**config.mk**
```make
export PLATFORM = asap7
export DESIGN_NAME = csa_accum_ctrl_flat
export DESIGN_NICKNAME = d
export VERILOG_FILES = /design/src/rtl/csa_accum_ctrl_if.sv /design/src/rtl/csa_accum_ctrl.sv /design/src/flat_wrapper.sv
export SDC_FILE = /design/constraint.sdc
export NUM_CORES = 1
export LEC_CHECK = 0
export BUFFER_PORTS_ARGS = -buffer_cell BUFx2_ASAP7_75t_R
export CORE_ASPECT_RATIO = 1.2
export CORE_MARGIN = 2
export CORE_UTILIZATION = 58
export CORNER = BC
export CTS_CLUSTER_DIAMETER = 30
export DETAILED_ROUTE_END_ITERATION = 8
export GPL_TIMING_DRIVEN = 0
export HOLD_SLACK_MARGIN = 5.0
export PLACE_DENSITY = 0.92
export REMOVE_ABC_BUFFERS = 1
export SLEW_MARGIN = 5
export SYNTH_ARGS = -nofsm -noshare
export SYNTH_HDL_FRONTEND = slang
export SYNTH_SLANG_ARGS = --single-unit
export TNS_END_PERCENT = 100
```
**constraint.sdc**
```tcl
# times in ps, capacitances in fF
create_clock -name clk -period 240 [get_ports clk]
set_input_delay 0 -clock clk [delete_from_list [all_inputs] [get_ports clk]]
set_output_delay 0 -clock clk [all_outputs]
set_load 10 [all_outputs]
```
**src/rtl/csa_accum_ctrl_if.sv**
```systemverilog
// Handshake bundle for csa_accum_ctrl: operand input stream and resolved-result output.
interface csa_accum_ctrl_if #(
   parameter int WIDTH   = 4,
   parameter int MAX_OPS = 8
);
   localparam int OUT_W = WIDTH + $clog2(MAX_OPS);
   localparam int CNT_W = $clog2(MAX_OPS + 1);

   logic             in_valid;
   logic             in_ready;
   logic [WIDTH-1:0] in_data;
   logic             in_last;
   logic             out_valid;
   logic             out_ready;
   logic [OUT_W-1:0] out_result;
   logic [CNT_W-1:0] out_count;

   modport master (
      output in_valid, in_data, in_last, out_ready,
      input  in_ready, out_valid, out_result, out_count
   );

   modport slave (
      input  in_valid, in_data, in_last, out_ready,
      output in_ready, out_valid, out_result, out_count
   );
endinterface

```
**src/rtl/csa_accum_ctrl.sv**
```systemverilog
// Multi-operand adder: carry-save accumulation of an operand stream, one carry-propagate add per packet.
// Optional abort input is enabled by defining CSA_ABORT_EN.
module csa_accum_ctrl #(
   parameter int WIDTH   = 4,
   parameter int MAX_OPS = 8
) (
   input  logic             clk,
   input  logic             rst_n,
`ifdef CSA_ABORT_EN
   input  logic             in_abort,
`endif
   csa_accum_ctrl_if.slave  bus
);
   localparam int OUT_W = WIDTH + $clog2(MAX_OPS);
   localparam int CNT_W = $clog2(MAX_OPS + 1);
   localparam logic [CNT_W-1:0] MAX_CNT = CNT_W'(MAX_OPS);

   typedef enum logic [1:0] {
      S_IDLE    = 2'd0,
      S_ACCUM   = 2'd1,
      S_RESOLVE = 2'd2,
      S_DONE    = 2'd3
   } state_t;

   state_t           r_state;
   logic [OUT_W-1:0] r_sum;
   logic [OUT_W-1:0] r_carry;
   logic [CNT_W-1:0] r_cnt;
   logic             r_out_valid;
   logic [OUT_W-1:0] r_out_result;
   logic [CNT_W-1:0] r_out_count;

   logic             w_in_ready;
   logic             w_accept;
   logic             w_term;
   logic [OUT_W-1:0] w_d;
   logic [OUT_W-1:0] w_sum_nxt;
   logic [OUT_W-1:0] w_carry_nxt;
   logic [CNT_W-1:0] w_cnt_nxt;

   function automatic logic [OUT_W-1:0] csa_sum(input logic [OUT_W-1:0] a,
                                                 input logic [OUT_W-1:0] b,
                                                 input logic [OUT_W-1:0] c);
      return a ^ b ^ c;
   endfunction

   // Majority bits move one place up; the top carry drops out (mod 2^OUT_W).
   function automatic logic [OUT_W-1:0] csa_carry(input logic [OUT_W-1:0] a,
                                                   input logic [OUT_W-1:0] b,
                                                   input logic [OUT_W-1:0] c);
      logic [OUT_W-1:0] maj;
      maj = (a & b) | (a & c) | (b & c);
      return {maj[OUT_W-2:0], 1'b0};
   endfunction

   assign w_in_ready     = rst_n && ((r_state == S_IDLE) || (r_state == S_ACCUM));
   assign bus.in_ready   = w_in_ready;
   assign bus.out_valid  = r_out_valid;
   assign bus.out_result = r_out_result;
   assign bus.out_count  = r_out_count;

   // Next carry-save state for a beat presented this cycle.
   always_comb begin
      w_d         = {{(OUT_W-WIDTH){1'b0}}, bus.in_data};
      w_accept    = bus.in_valid && w_in_ready;
      w_sum_nxt   = csa_sum(r_sum, r_carry, w_d);
      w_carry_nxt = csa_carry(r_sum, r_carry, w_d);
      w_cnt_nxt   = r_cnt + {{(CNT_W-1){1'b0}}, 1'b1};
      if (w_accept && (bus.in_last || (w_cnt_nxt == MAX_CNT))) begin
         w_term = 1'b1;
      end else begin
         w_term = 1'b0;
      end
   end

   // Sequencing FSM with redundant accumulator and registered result.
   always_ff @(posedge clk) begin
      if (!rst_n) begin
         r_state      <= S_IDLE;
         r_sum        <= {OUT_W{1'b0}};
         r_carry      <= {OUT_W{1'b0}};
         r_cnt        <= {CNT_W{1'b0}};
         r_out_valid  <= 1'b0;
         r_out_result <= {OUT_W{1'b0}};
         r_out_count  <= {CNT_W{1'b0}};
      end else begin
`ifdef CSA_ABORT_EN
         // A finished result must still drain, so DONE is immune to abort.
         if (in_abort && (r_state != S_DONE)) begin
            r_state <= S_IDLE;
            r_sum   <= {OUT_W{1'b0}};
            r_carry <= {OUT_W{1'b0}};
            r_cnt   <= {CNT_W{1'b0}};
         end else begin
`else
         begin
`endif
            case (r_state)
               S_IDLE, S_ACCUM: begin
                  if (w_accept) begin
                     r_sum   <= w_sum_nxt;
                     r_carry <= w_carry_nxt;
                     r_cnt   <= w_cnt_nxt;
                     r_state <= w_term ? S_RESOLVE : S_ACCUM;
                  end
               end
               S_RESOLVE: begin
                  r_out_result <= r_sum + r_carry;
                  r_out_count  <= r_cnt;
                  r_out_valid  <= 1'b1;
                  r_state      <= S_DONE;
               end
               S_DONE: begin
                  if (bus.out_ready) begin
                     r_out_valid <= 1'b0;
                     r_sum       <= {OUT_W{1'b0}};
                     r_carry     <= {OUT_W{1'b0}};
                     r_cnt       <= {CNT_W{1'b0}};
                     r_state     <= S_IDLE;
                  end
               end
               default: begin
                  r_state <= S_IDLE;
               end
            endcase
         end
      end
   end
endmodule
```
**src/flat_wrapper.sv**
```systemverilog
// flat-port wrapper written by rule: the top's interface ports become plain ports
module csa_accum_ctrl_flat 
#(
   parameter int WIDTH   = 4,
   parameter int MAX_OPS = 8
)
  (clk, rst_n, bus_in_valid, bus_in_data, bus_in_last, bus_out_ready, bus_in_ready, bus_out_valid, bus_out_result, bus_out_count);
  csa_accum_ctrl_if #(.WIDTH(WIDTH), .MAX_OPS(MAX_OPS)) bus_i ();
  input  logic clk;
  input  logic rst_n;
  input wire logic [$bits(bus_i.in_valid)-1:0] bus_in_valid;
  input wire logic [$bits(bus_i.in_data)-1:0] bus_in_data;
  input wire logic [$bits(bus_i.in_last)-1:0] bus_in_last;
  input wire logic [$bits(bus_i.out_ready)-1:0] bus_out_ready;
  output wire logic [$bits(bus_i.in_ready)-1:0] bus_in_ready;
  output wire logic [$bits(bus_i.out_valid)-1:0] bus_out_valid;
  output wire logic [$bits(bus_i.out_result)-1:0] bus_out_result;
  output wire logic [$bits(bus_i.out_count)-1:0] bus_out_count;
  assign bus_i.in_valid = bus_in_valid;
  assign bus_i.in_data = bus_in_data;
  assign bus_i.in_last = bus_in_last;
  assign bus_i.out_ready = bus_out_ready;
  assign bus_in_ready = bus_i.in_ready;
  assign bus_out_valid = bus_i.out_valid;
  assign bus_out_result = bus_i.out_result;
  assign bus_out_count = bus_i.out_count;
  csa_accum_ctrl #(.WIDTH(WIDTH), .MAX_OPS(MAX_OPS)) u_core (.clk(clk), .rst_n(rst_n), .bus(bus_i));
endmodule
```
==> metrics.csv, run 1 <==
stage;metric;value;unit
die;die_w;10.1;um
drt;detail_route.iter0.violations;52;
die;start_util;0.611;
synthesis;synth.cell_area;25.7;um2
clock_network;ctsHoldBuffers;11;
die;io_pins;22;
timing;worst_pin_slew;109;ps
pwr;p_leak;18.3;nW
setup_path;r2r_cells;5;
clock_network;clk_latency;37;ps
timing;final-setup-viol-count;0;
setup_path;worstSetupPathType;register to register;
timing;maxSlewViolCount;0;
setup_path;cp_slowest_cell;AND3x1;
die;core_area;42.1;um2
setup_path;start_kind;register;
clock_network;cts.reportedPaths.clkPinSlew;22;ps
clock_network;cts_tree;done;
timing;rsz0062_at_grt;no;
die;die_h;11.3;um
setup_path;cpMostUsedCell;OA21x2;
drt;final_antenna_net_count;0;
clock_network;cts_resized;0;
finish;final_common_cell;BUFx2;
synthesis;avgSynthCellArea;0.125;um2
setup_path;worstReg2RegStart;u_core.r_state[1]$_SDFFE_PN0P_;
timing;hold_viol_final;0;
setup_path;max_stage_delay;69;ps
clock_network;cts_buffer_depth;2;
setup_path;rrSetupSlack;11;ps
setup_path;crit_fanout;17;
global_routing;grt_use_total;0.0481;
status;outcome;finished, final reports clean;
finish;multi_input_area;13.8;um2
timing;slew_headroom;0.658;
setup_path;worstPathRequired;278;ps
setup_path;end_kind;register;
clock_network;postCtsSetupRepairBufs;0;
finish;fillers;230;
drt;firstDrtPassIters;4;
drt;wl_per_cell;1.51;um
pwr;power_density;14500;nW/um2
timing;fmax;4.37;GHz
synthesis;yosysWarnings;1;
setup_path;crit_path_start;u_core.r_state[1]$_SDFFE_PN0P_;
die;rows;26;
drt;wirelength;427;um
placed_design;dpl.hpwl;316;um
timing;period_minus_slack;229;ps
pwr;power;0.418;mW
setup_path;timing.rr.end;u_core.r_sum[0]$_SDFFE_PN0P_;
drt;vias;1756;
timing;finalSetupTns;0;ps
pwr;ir_drop;3.16;mV
clock_network;clock_sinks;31;
finish;nNetsFinal;240;
die;die-area;114;um2
global_routing;grt_max_degree;31;
synthesis;seq_area_frac_synth;0.352;
setup_path;worstSetupEndpoint;u_core.r_sum[0]$_SDFFE_PN0P_;
min_path;hold_class;primary input to register;
finish;n_antenna_cell;0;
drt;avgViaCountPerCell;6.20;
finish;area.growth.synth_to_final;12.0;%
finish;final-seq-area;9.04;um2
clock_network;cts_buffers;5;
synthesis;ys_seq_elements;31;
clock_network;cts_max_level;2;
synthesis;ys_top_cells_by_area;DFFHQNx1, AO21x1, OA211x2;
timing;clock_skew;3.24;ps
finish;drive_above_1_share;0.407;
finish;mostFrequentLayoutCells;BUFx2, INVx1, DFFHQNx1, AO21x1, OA211x2;
synthesis;yosys.area.top_type;DFFHQNx1;
global_routing;grt_pass1_vias;1641;
flow_run;maxCapViolCount;0;
synthesis;yosys.area.top_type_share;0.352;
clock_network;clockRootBuffer;BUFx2;
setup_path;path_cells;AND3x1, AOI21x1, OA21x2, OA21x2, BUFx2;
finish;postLayoutCoreUtil;0.684;
setup_path;cp_data_arrival_time;267;ps
timing;post-route-period-util;0.953;
global_routing;overflow;0;
synthesis;postSynthCellCount;206;
placed_design;io_buffers;21;
global_routing;grt_pass1_wl;715;um
synthesis;synthDistinctLibCells;28;
placed_design;place_congestion;0.483;
drt;drcViolationCount;0;
[power by group]
group,leakage [nW],switching [mW],total (mW),internal [mW]
Combinational,12.8,0.0494,0.0848,0.0353
Sequential,5.08,0.00885,0.214,0.205
Clock,0.435,0.0659,0.119,0.0532
[flip-flops by register name, summed over array words and instances, names as in the netlist]
register and count:
u_core.bus.out_valid 1, u_core.r_cnt 4, u_core.r_state 2, u_core.r_sum 7, u_core.bus.out_result 7, u_core.bus.out_count 4, u_core.r_carry 6
[cell usage after synthesis]
cell	count
AOI221x1	1
NOR2x1	6
AO21x1	24
DFFHQNx1	31
XOR2x1	1
MAJx2	6
BUFx2	8
XOR2x2	7
AND3x1	6
OR4x1	1
OA221x2	1
BUFx3	3
OR2x2	1
BUFx6f	4
FAx1	1
XNOR2x2	3
AOI21x1	9
AND2x2	9
OA211x2	14
NAND2x1	10
NAND3x1	1
AO32x1	2
OR3x1	7
INVx1	32
AND4x1	3
NOR3x1	1
OA21x2	13
OAI22x1	1
[how the worst min path moves through the flow]
stage | startpoint | endpoint | slack (ps) | cells after the start
2_1_floorplan | rst_n | u_core.r_carry[2]$_SDFFE_PN0P_ | 0.2 | 1
3_3_place_gp | bus_out_ready | u_core.bus.out_valid$_SDFFE_PN0P_ | 29 | 3
3_5_place_dp | bus_out_ready | u_core.bus.out_valid$_SDFFE_PN0P_ | 29 | 3
4_1_cts | bus_out_ready | u_core.r_state[1]$_SDFFE_PN0P_ | 7 | 5
5_1_grt | bus_out_ready | u_core.r_state[1]$_SDFFE_PN0P_ | 9 | 5
6_report | bus_in_valid | u_core.r_carry[2]$_SDFFE_PN0P_ | 8 | 4
[worst max-delay path: cells and delay by family (launching register included)]
kind            cells  cell delay (ps)
compound gates      3               80
simple gates        1               69
flops               1               65
buf+inv             1               13
[layer usage]
layer	GRT usage	vias up	wire [um]
M7	0	-	0
M6	0	0	0
M5	0.0203	0	17
M4	0.0170	13	44
M3	0.0999	91	211
M2	0.0959	920	153
M1	-	732	-
[through the flow]
stage	hold WS, ps	cells	setup WS [ps]	cell area, um2
finish	8.22	283	11.2	28.8
global route	9.02	283	5.00	28.8
CTS	7.36	283	11.4	28.8
detailed placement	28.6	264	14.1	27.3
global placement	28.6	264	15.2	27.3
floorplan	0.233	191	39.8	24.3
[cells by family (layout without fill, tap and decap cells)]
group                    after synthesis  in the layout  share of synthesized area
AND/OR/NAND/NOR                       45             45                      0.161
flip-flops                            31             31                      0.352
buffers and inverters                 47             72                      0.110
AO/OA/AOI/OAI                         65             65                      0.269
adder cells (fa/ha/maj)                7              7                     0.0386
XOR/XNOR                              11             11                     0.0692
[final cells by class]
type / instances / area share
inverters: 32 / 0.0486
well taps: 52 / 0.0527
flip-flops and latches: 31 / 0.314
repair buffers: 32 / 0.0810
multi-input cells: 128 / 0.481
clock buffers: 8 / 0.0233
Power figures use the tool's default switching activity.
==> run 2, diff against run 1 <==
Settings changed: CORE_UTILIZATION 58 to 63, PLACE_DENSITY 0.92 to 0.95.
Clock period 240 ps to 290 ps, I/O delays scaled along.
==> metrics.csv, run 2 (synthesized netlist as in run 1, its figures left out) <==
stage;metric;value;unit
placed_design;io_buffers;21;
setup_path;critPathTopFamily;compound AO/OA/AOI/OAI gates;
timing;worst_pin_slew;109;ps
setup_path;max_stage_delay;64;ps
clock_network;cts_buffer_depth;2;
drt;final_antenna_net_count;0;
pwr;power_frac_comb;0.195;
die;start_util;0.659;
pwr;ir_drop;6.31;mV
finish;final_common_cell;BUFx2;
drt;m4_length;33;um
drt;detail_route.iter0.violations;35;
die;die_h;11.0;um
timing;maxSlewViolCount;0;
placed_design;dpl.hpwl;319;um
setup_path;cp_data_arrival_time;264;ps
clock_network;clock_sinks;31;
timing;period_minus_slack;233;ps
setup_path;worstPathRequired;321;ps
global_routing;grt_max_degree;31;
drt;firstDrtPassIters;4;
finish;postLayoutCoreUtil;0.740;
global_routing;overflow;0;
global_routing;grt_pass1_vias;1655;
die;rows;25;
die;die_w;9.83;um
timing;final-setup-viol-count;0;
setup_path;cpMostUsedCell;OA21x2;
drt;wl_m3;217;um
finish;nNetsFinal;240;
setup_path;start_kind;register;
timing;hold_viol_final;0;
clock_network;clk_latency;38;ps
timing;clock_skew;3.86;ps
finish;fillers;204;
pwr;p_sw_frac;0.292;
finish;area.growth.synth_to_final;12.2;%
pwr;clock_power_share;0.314;
setup_path;path_cells;AND3x1, AOI21x1, OA21x2, OA21x2, BUFx2;
die;core_area;39.0;um2
setup_path;end_kind;register;
drt;drcViolationCount;0;
pwr;p_leak;18.4;nW
setup_path;crit_fanout;17;
pwr;seqPwrFrac;0.491;
setup_path;crit_buf_inv;1;
drt;wl_m2;170;um
pwr;p_switching;0.106;mW
drt;avgViaCountPerCell;6.44;
setup_path;cp_slowest_cell;DFFHQNx1;
die;io_pins;22;
timing;post-route-period-util;0.804;
clock_network;cts_buffers;5;
finish;drive_above_1_share;0.407;
status;outcome;finished, final reports clean;
drt;wl_per_cell;1.56;um
finish;n_antenna_cell;0;
placed_design;place_congestion;0.484;
die;die-area;108;um2
clock_network;cts_max_level;2;
clock_network;cts_tree;done;
drt;wirelength;439;um
min_path;hold_class;primary input to register;
clock_network;clockRootBuffer;BUFx2;
timing;rsz0062_at_grt;no;
global_routing;grt_pass1_wl;739;um
clock_network;cts_resized;0;
clock_network;cts.reportedPaths.clkPinSlew;23;ps
drt;vias;1810;
setup_path;worstSetupPathType;register to register;
finish;mostFrequentLayoutCells;BUFx2, INVx1, DFFHQNx1, AO21x1, OA211x2;
timing;finalSetupTns;0;ps
pwr;power_density;12500;nW/um2
pwr;p_int;0.255;mW
timing;fmax;4.29;GHz
global_routing;grt_use_total;0.0514;
flow_run;maxCapViolCount;0;
timing;slew_headroom;0.660;
-- run 2: metal layers --
metal	vias up	part of all wire	track usage
M4	13	0.075	0.0140
M7	-	0	0
M3	83	0.49	0.102
M5	0	0.041	0.0258
M6	0	0	0
M2	982	0.39	0.108
M1	732	-	-
-- run 2: worst reg2reg max path: cells and delay by family, from the launching register on --
family                 cells  stage delay (ps)
and+or+nand+nor            1               59
buffers and inverters      1               13
AOI/OAI and AO/OA          3               92
DFF                        1               64
-- run 2: area by class of cell --
class	instances	area, um2	share of cell area
Clock buffer	7	0.714	0.0248
Clock inverter	1	0.0729	0.00253
Inverter	32	1.40	0.0485
Multi-Input combinational cell	128	13.8	0.480
Sequential cell	31	9.04	0.313
Tap cell	50	1.46	0.0505
Timing Repair Buffer	32	2.33	0.0808
-- run 2: metrics by stage --
stage	instance area, um2	instances	setup WS (ps)	power (mW)	hold WS (ps)
final	28.9	281	56.7	0.361	7.15
after global routing	28.9	281	48.8	0.370	6.38
after CTS	28.9	281	57.9	0.362	5.74
after detailed placement	27.3	262	63.6	0.251	29.1
after global placement	27.3	262	65.1	0.250	28.6
after floorplan	24.3	191	89.8	0.236	0.233
-- run 2: worst paths after layout --
| path | slack, ps | start | endpoint | cells after the start |
|---|---|---|---|---|
| setup / recovery | 57 | u_core.r_state[1]$_SDFFE_PN0P_ | u_core.r_sum[0]$_SDFFE_PN0P_ | 5 |
| hold / removal | 7 | bus_out_ready | u_core.r_state[1]$_SDFFE_PN0P_ | 5 |
| setup reg to reg | 57 | u_core.r_state[1]$_SDFFE_PN0P_ | u_core.r_sum[0]$_SDFFE_PN0P_ | 5 |
| hold reg to reg | 46 | u_core.bus.out_valid$_SDFFE_PN0P_ | u_core.bus.out_valid$_SDFFE_PN0P_ | 2 |
-- run 2: repair_timing --
action                                 CTS  global route
hold buffers                            11             0
endpoints found under the hold margin   14             0
setup buffers                            0             0
-- run 2: power by group through the flow --
stage	Sequential [mW]	Combinational (mW)	Clock [mW]
after floorplan	0.183	0.0528	0
after global placement	0.184	0.0665	0
after detailed placement	0.184	0.0672	0
after CTS	0.177	0.0705	0.114
after global routing	0.178	0.0733	0.119
final	0.177	0.0704	0.113
==> run 3, diff against run 2 <==
Settings changed: CORE_UTILIZATION 63 to 53, PLACE_DENSITY 0.95 to 0.89.
Clock period 290 ps to 210 ps, I/O delays scaled along.
==> metrics.csv, run 3 (synthesized netlist as in run 1, its figures left out) <==
stage;metric;value;unit
status;outcome;finished, final reports clean;
timing;slew_headroom;0.752;
timing;worst_pin_slew;79.5;ps
drt;drcViolationCount;0;
timing;maxSlewViolCount;0;
global_routing;grt_pass1_wl;740;um
global_routing;grt_use_total;0.0457;
pwr;p_leak;18.3;nW
placed_design;place_congestion;0.489;
die;die_h;11.6;um
global_routing;overflow;0;
setup_path;critPathTopFamily;flip-flops;
timing;clock_skew;3.58;ps
drt;wl_m3;225;um
clock_network;cts.reportedPaths.clkPinSlew;21;ps
finish;area.growth.synth_to_final;12.1;%
die;die_w;10.4;um
timing;period_minus_slack;200;ps
placed_design;dpl.hpwl;326;um
finish;n_antenna_cell;0;
clock_network;clockRootBuffer;BUFx2;
clock_network;clk_latency;38;ps
die;io_pins;22;
finish;final-seq-area;9.05;um2
finish;nNetsFinal;239;
timing;post-route-period-util;0.951;
finish;final_common_cell;BUFx2;
die;start_util;0.563;
pwr;power_density;16600;nW/um2
setup_path;cp_slowest_cell;DFFHQNx1;
global_routing;grt_max_degree;31;
clock_network;cts_buffer_depth;2;
setup_path;crit_fanout;15;
setup_path;path_cells;INVx1, NAND2x1, OA211x2;
clock_network;cts_max_level;2;
setup_path;start_kind;register;
timing;final-setup-viol-count;0;
drt;final_antenna_net_count;0;
setup_path;end_kind;register;
timing;fmax;5.01;GHz
setup_path;max_stage_delay;65;ps
drt;wl_per_cell;1.55;um
setup_path;worstPathRequired;241;ps
finish;multi_input_area;13.9;um2
clock_network;clock_sinks;31;
finish;instances_no_fill;284;
clock_network;cts_tree;done;
finish;mostFrequentLayoutCells;BUFx2, INVx1, DFFHQNx1, AO21x1, OA211x2;
drt;wirelength;440;um
placed_design;placedCellCount;266;
drt;detail_route.iter0.violations;48;
setup_path;worstSetupPathType;register to register;
placed_design;io_buffers;21;
finish;fillers;260;
setup_path;rrSetupSlack;10;ps
drt;wl_m2;160;um
pwr;power;0.478;mW
timing;hold_viol_final;0;
pwr;ir_drop;3.01;mV
flow_run;maxCapViolCount;0;
drt;firstDrtPassIters;4;
die;core_area;45.7;um2
finish;drive_above_1_share;0.413;
drt;avgViaCountPerCell;6.23;
global_routing;grt_pass1_vias;1666;
setup_path;cp_data_arrival_time;231;ps
setup_path;crit_buf_inv;1;
min_path;hold_class;primary input to register;
clock_network;cts_buffers;5;
die;die-area;120;um2
drt;m4_length;40;um
timing;fin_hold_ws;8.32;ps
die;rows;27;
timing;rsz0062_at_grt;no;
drt;vias;1769;
## run 3: cell types whose count changed in the layout (fill, tap and decap cells not counted), sizes merged
cell / before / now
INV: 33 / 32
## run 3: through the flow
stage / TNS, ps / util / worst slack, ps / cell area (um2)
6_report: 0 / 0.631 / 10.2 / 28.8
5_1_grt: 0 / 0.631 / 3.66 / 28.8
4_1_cts: 0 / 0.631 / 0.400 / 28.8
3_5_place_dp: -112 / 0.600 / -15.5 / 27.4
3_3_place_gp: -124 / 0.600 / -15.7 / 27.4
2_1_floorplan: 0 / - / 9.81 / 24.3
## run 3: power by group
group,switching [mW],internal (mW)
sequential,0.0101,0.235
clock,0.0763,0.0608
combinational,0.0565,0.0399
## run 3: final timing paths
kind                                                         from                                     to  cells past startpoint
worst max-delay path               u_core.r_state[1]$_SDFFE_PN0P_  u_core.bus.out_result[3]$_SDFFE_PN0P_                      3
worst min-delay path                                bus_out_ready         u_core.r_state[1]$_SDFFE_PN0P_                      5
worst max register to register     u_core.r_state[1]$_SDFFE_PN0P_  u_core.bus.out_result[3]$_SDFFE_PN0P_                      3
worst min register to register  u_core.bus.out_valid$_SDFFE_PN0P_      u_core.bus.out_valid$_SDFFE_PN0P_                      2
## run 3: timing repair
action                     CTS  global route
setup buffers                0             0
hold buffers                10             0
setup endpoints to repair   14            10
hold endpoints to repair    14             0
resized for setup            1             1
## run 3: layout make-up
cell class              count  area share
clock buffers               8      0.0233
repair buffers             31      0.0784
inverters                  32      0.0486
well taps                  54      0.0547
multi-input cells         128       0.481
flip-flops and latches     31       0.314
## run 3: tightest hold or removal path, delay by kind of cell
kind,cells,cell delay [ps]
AO/OA/AOI/OAI,2,27
buffers and inverters,2,25
AND/OR/NAND/NOR,1,6
## run 3: layer usage
metal | track usage | up-vias | share of wire
M2 | 0.0917 | 937 | 0.36
M3 | 0.0982 | 88 | 0.51
M7 | 0 | - | 0
M4 | 0.0148 | 14 | 0.091
M6 | 0 | 0 | 0
M1 | - | 730 | -
M5 | 0.0157 | 0 | 0.030
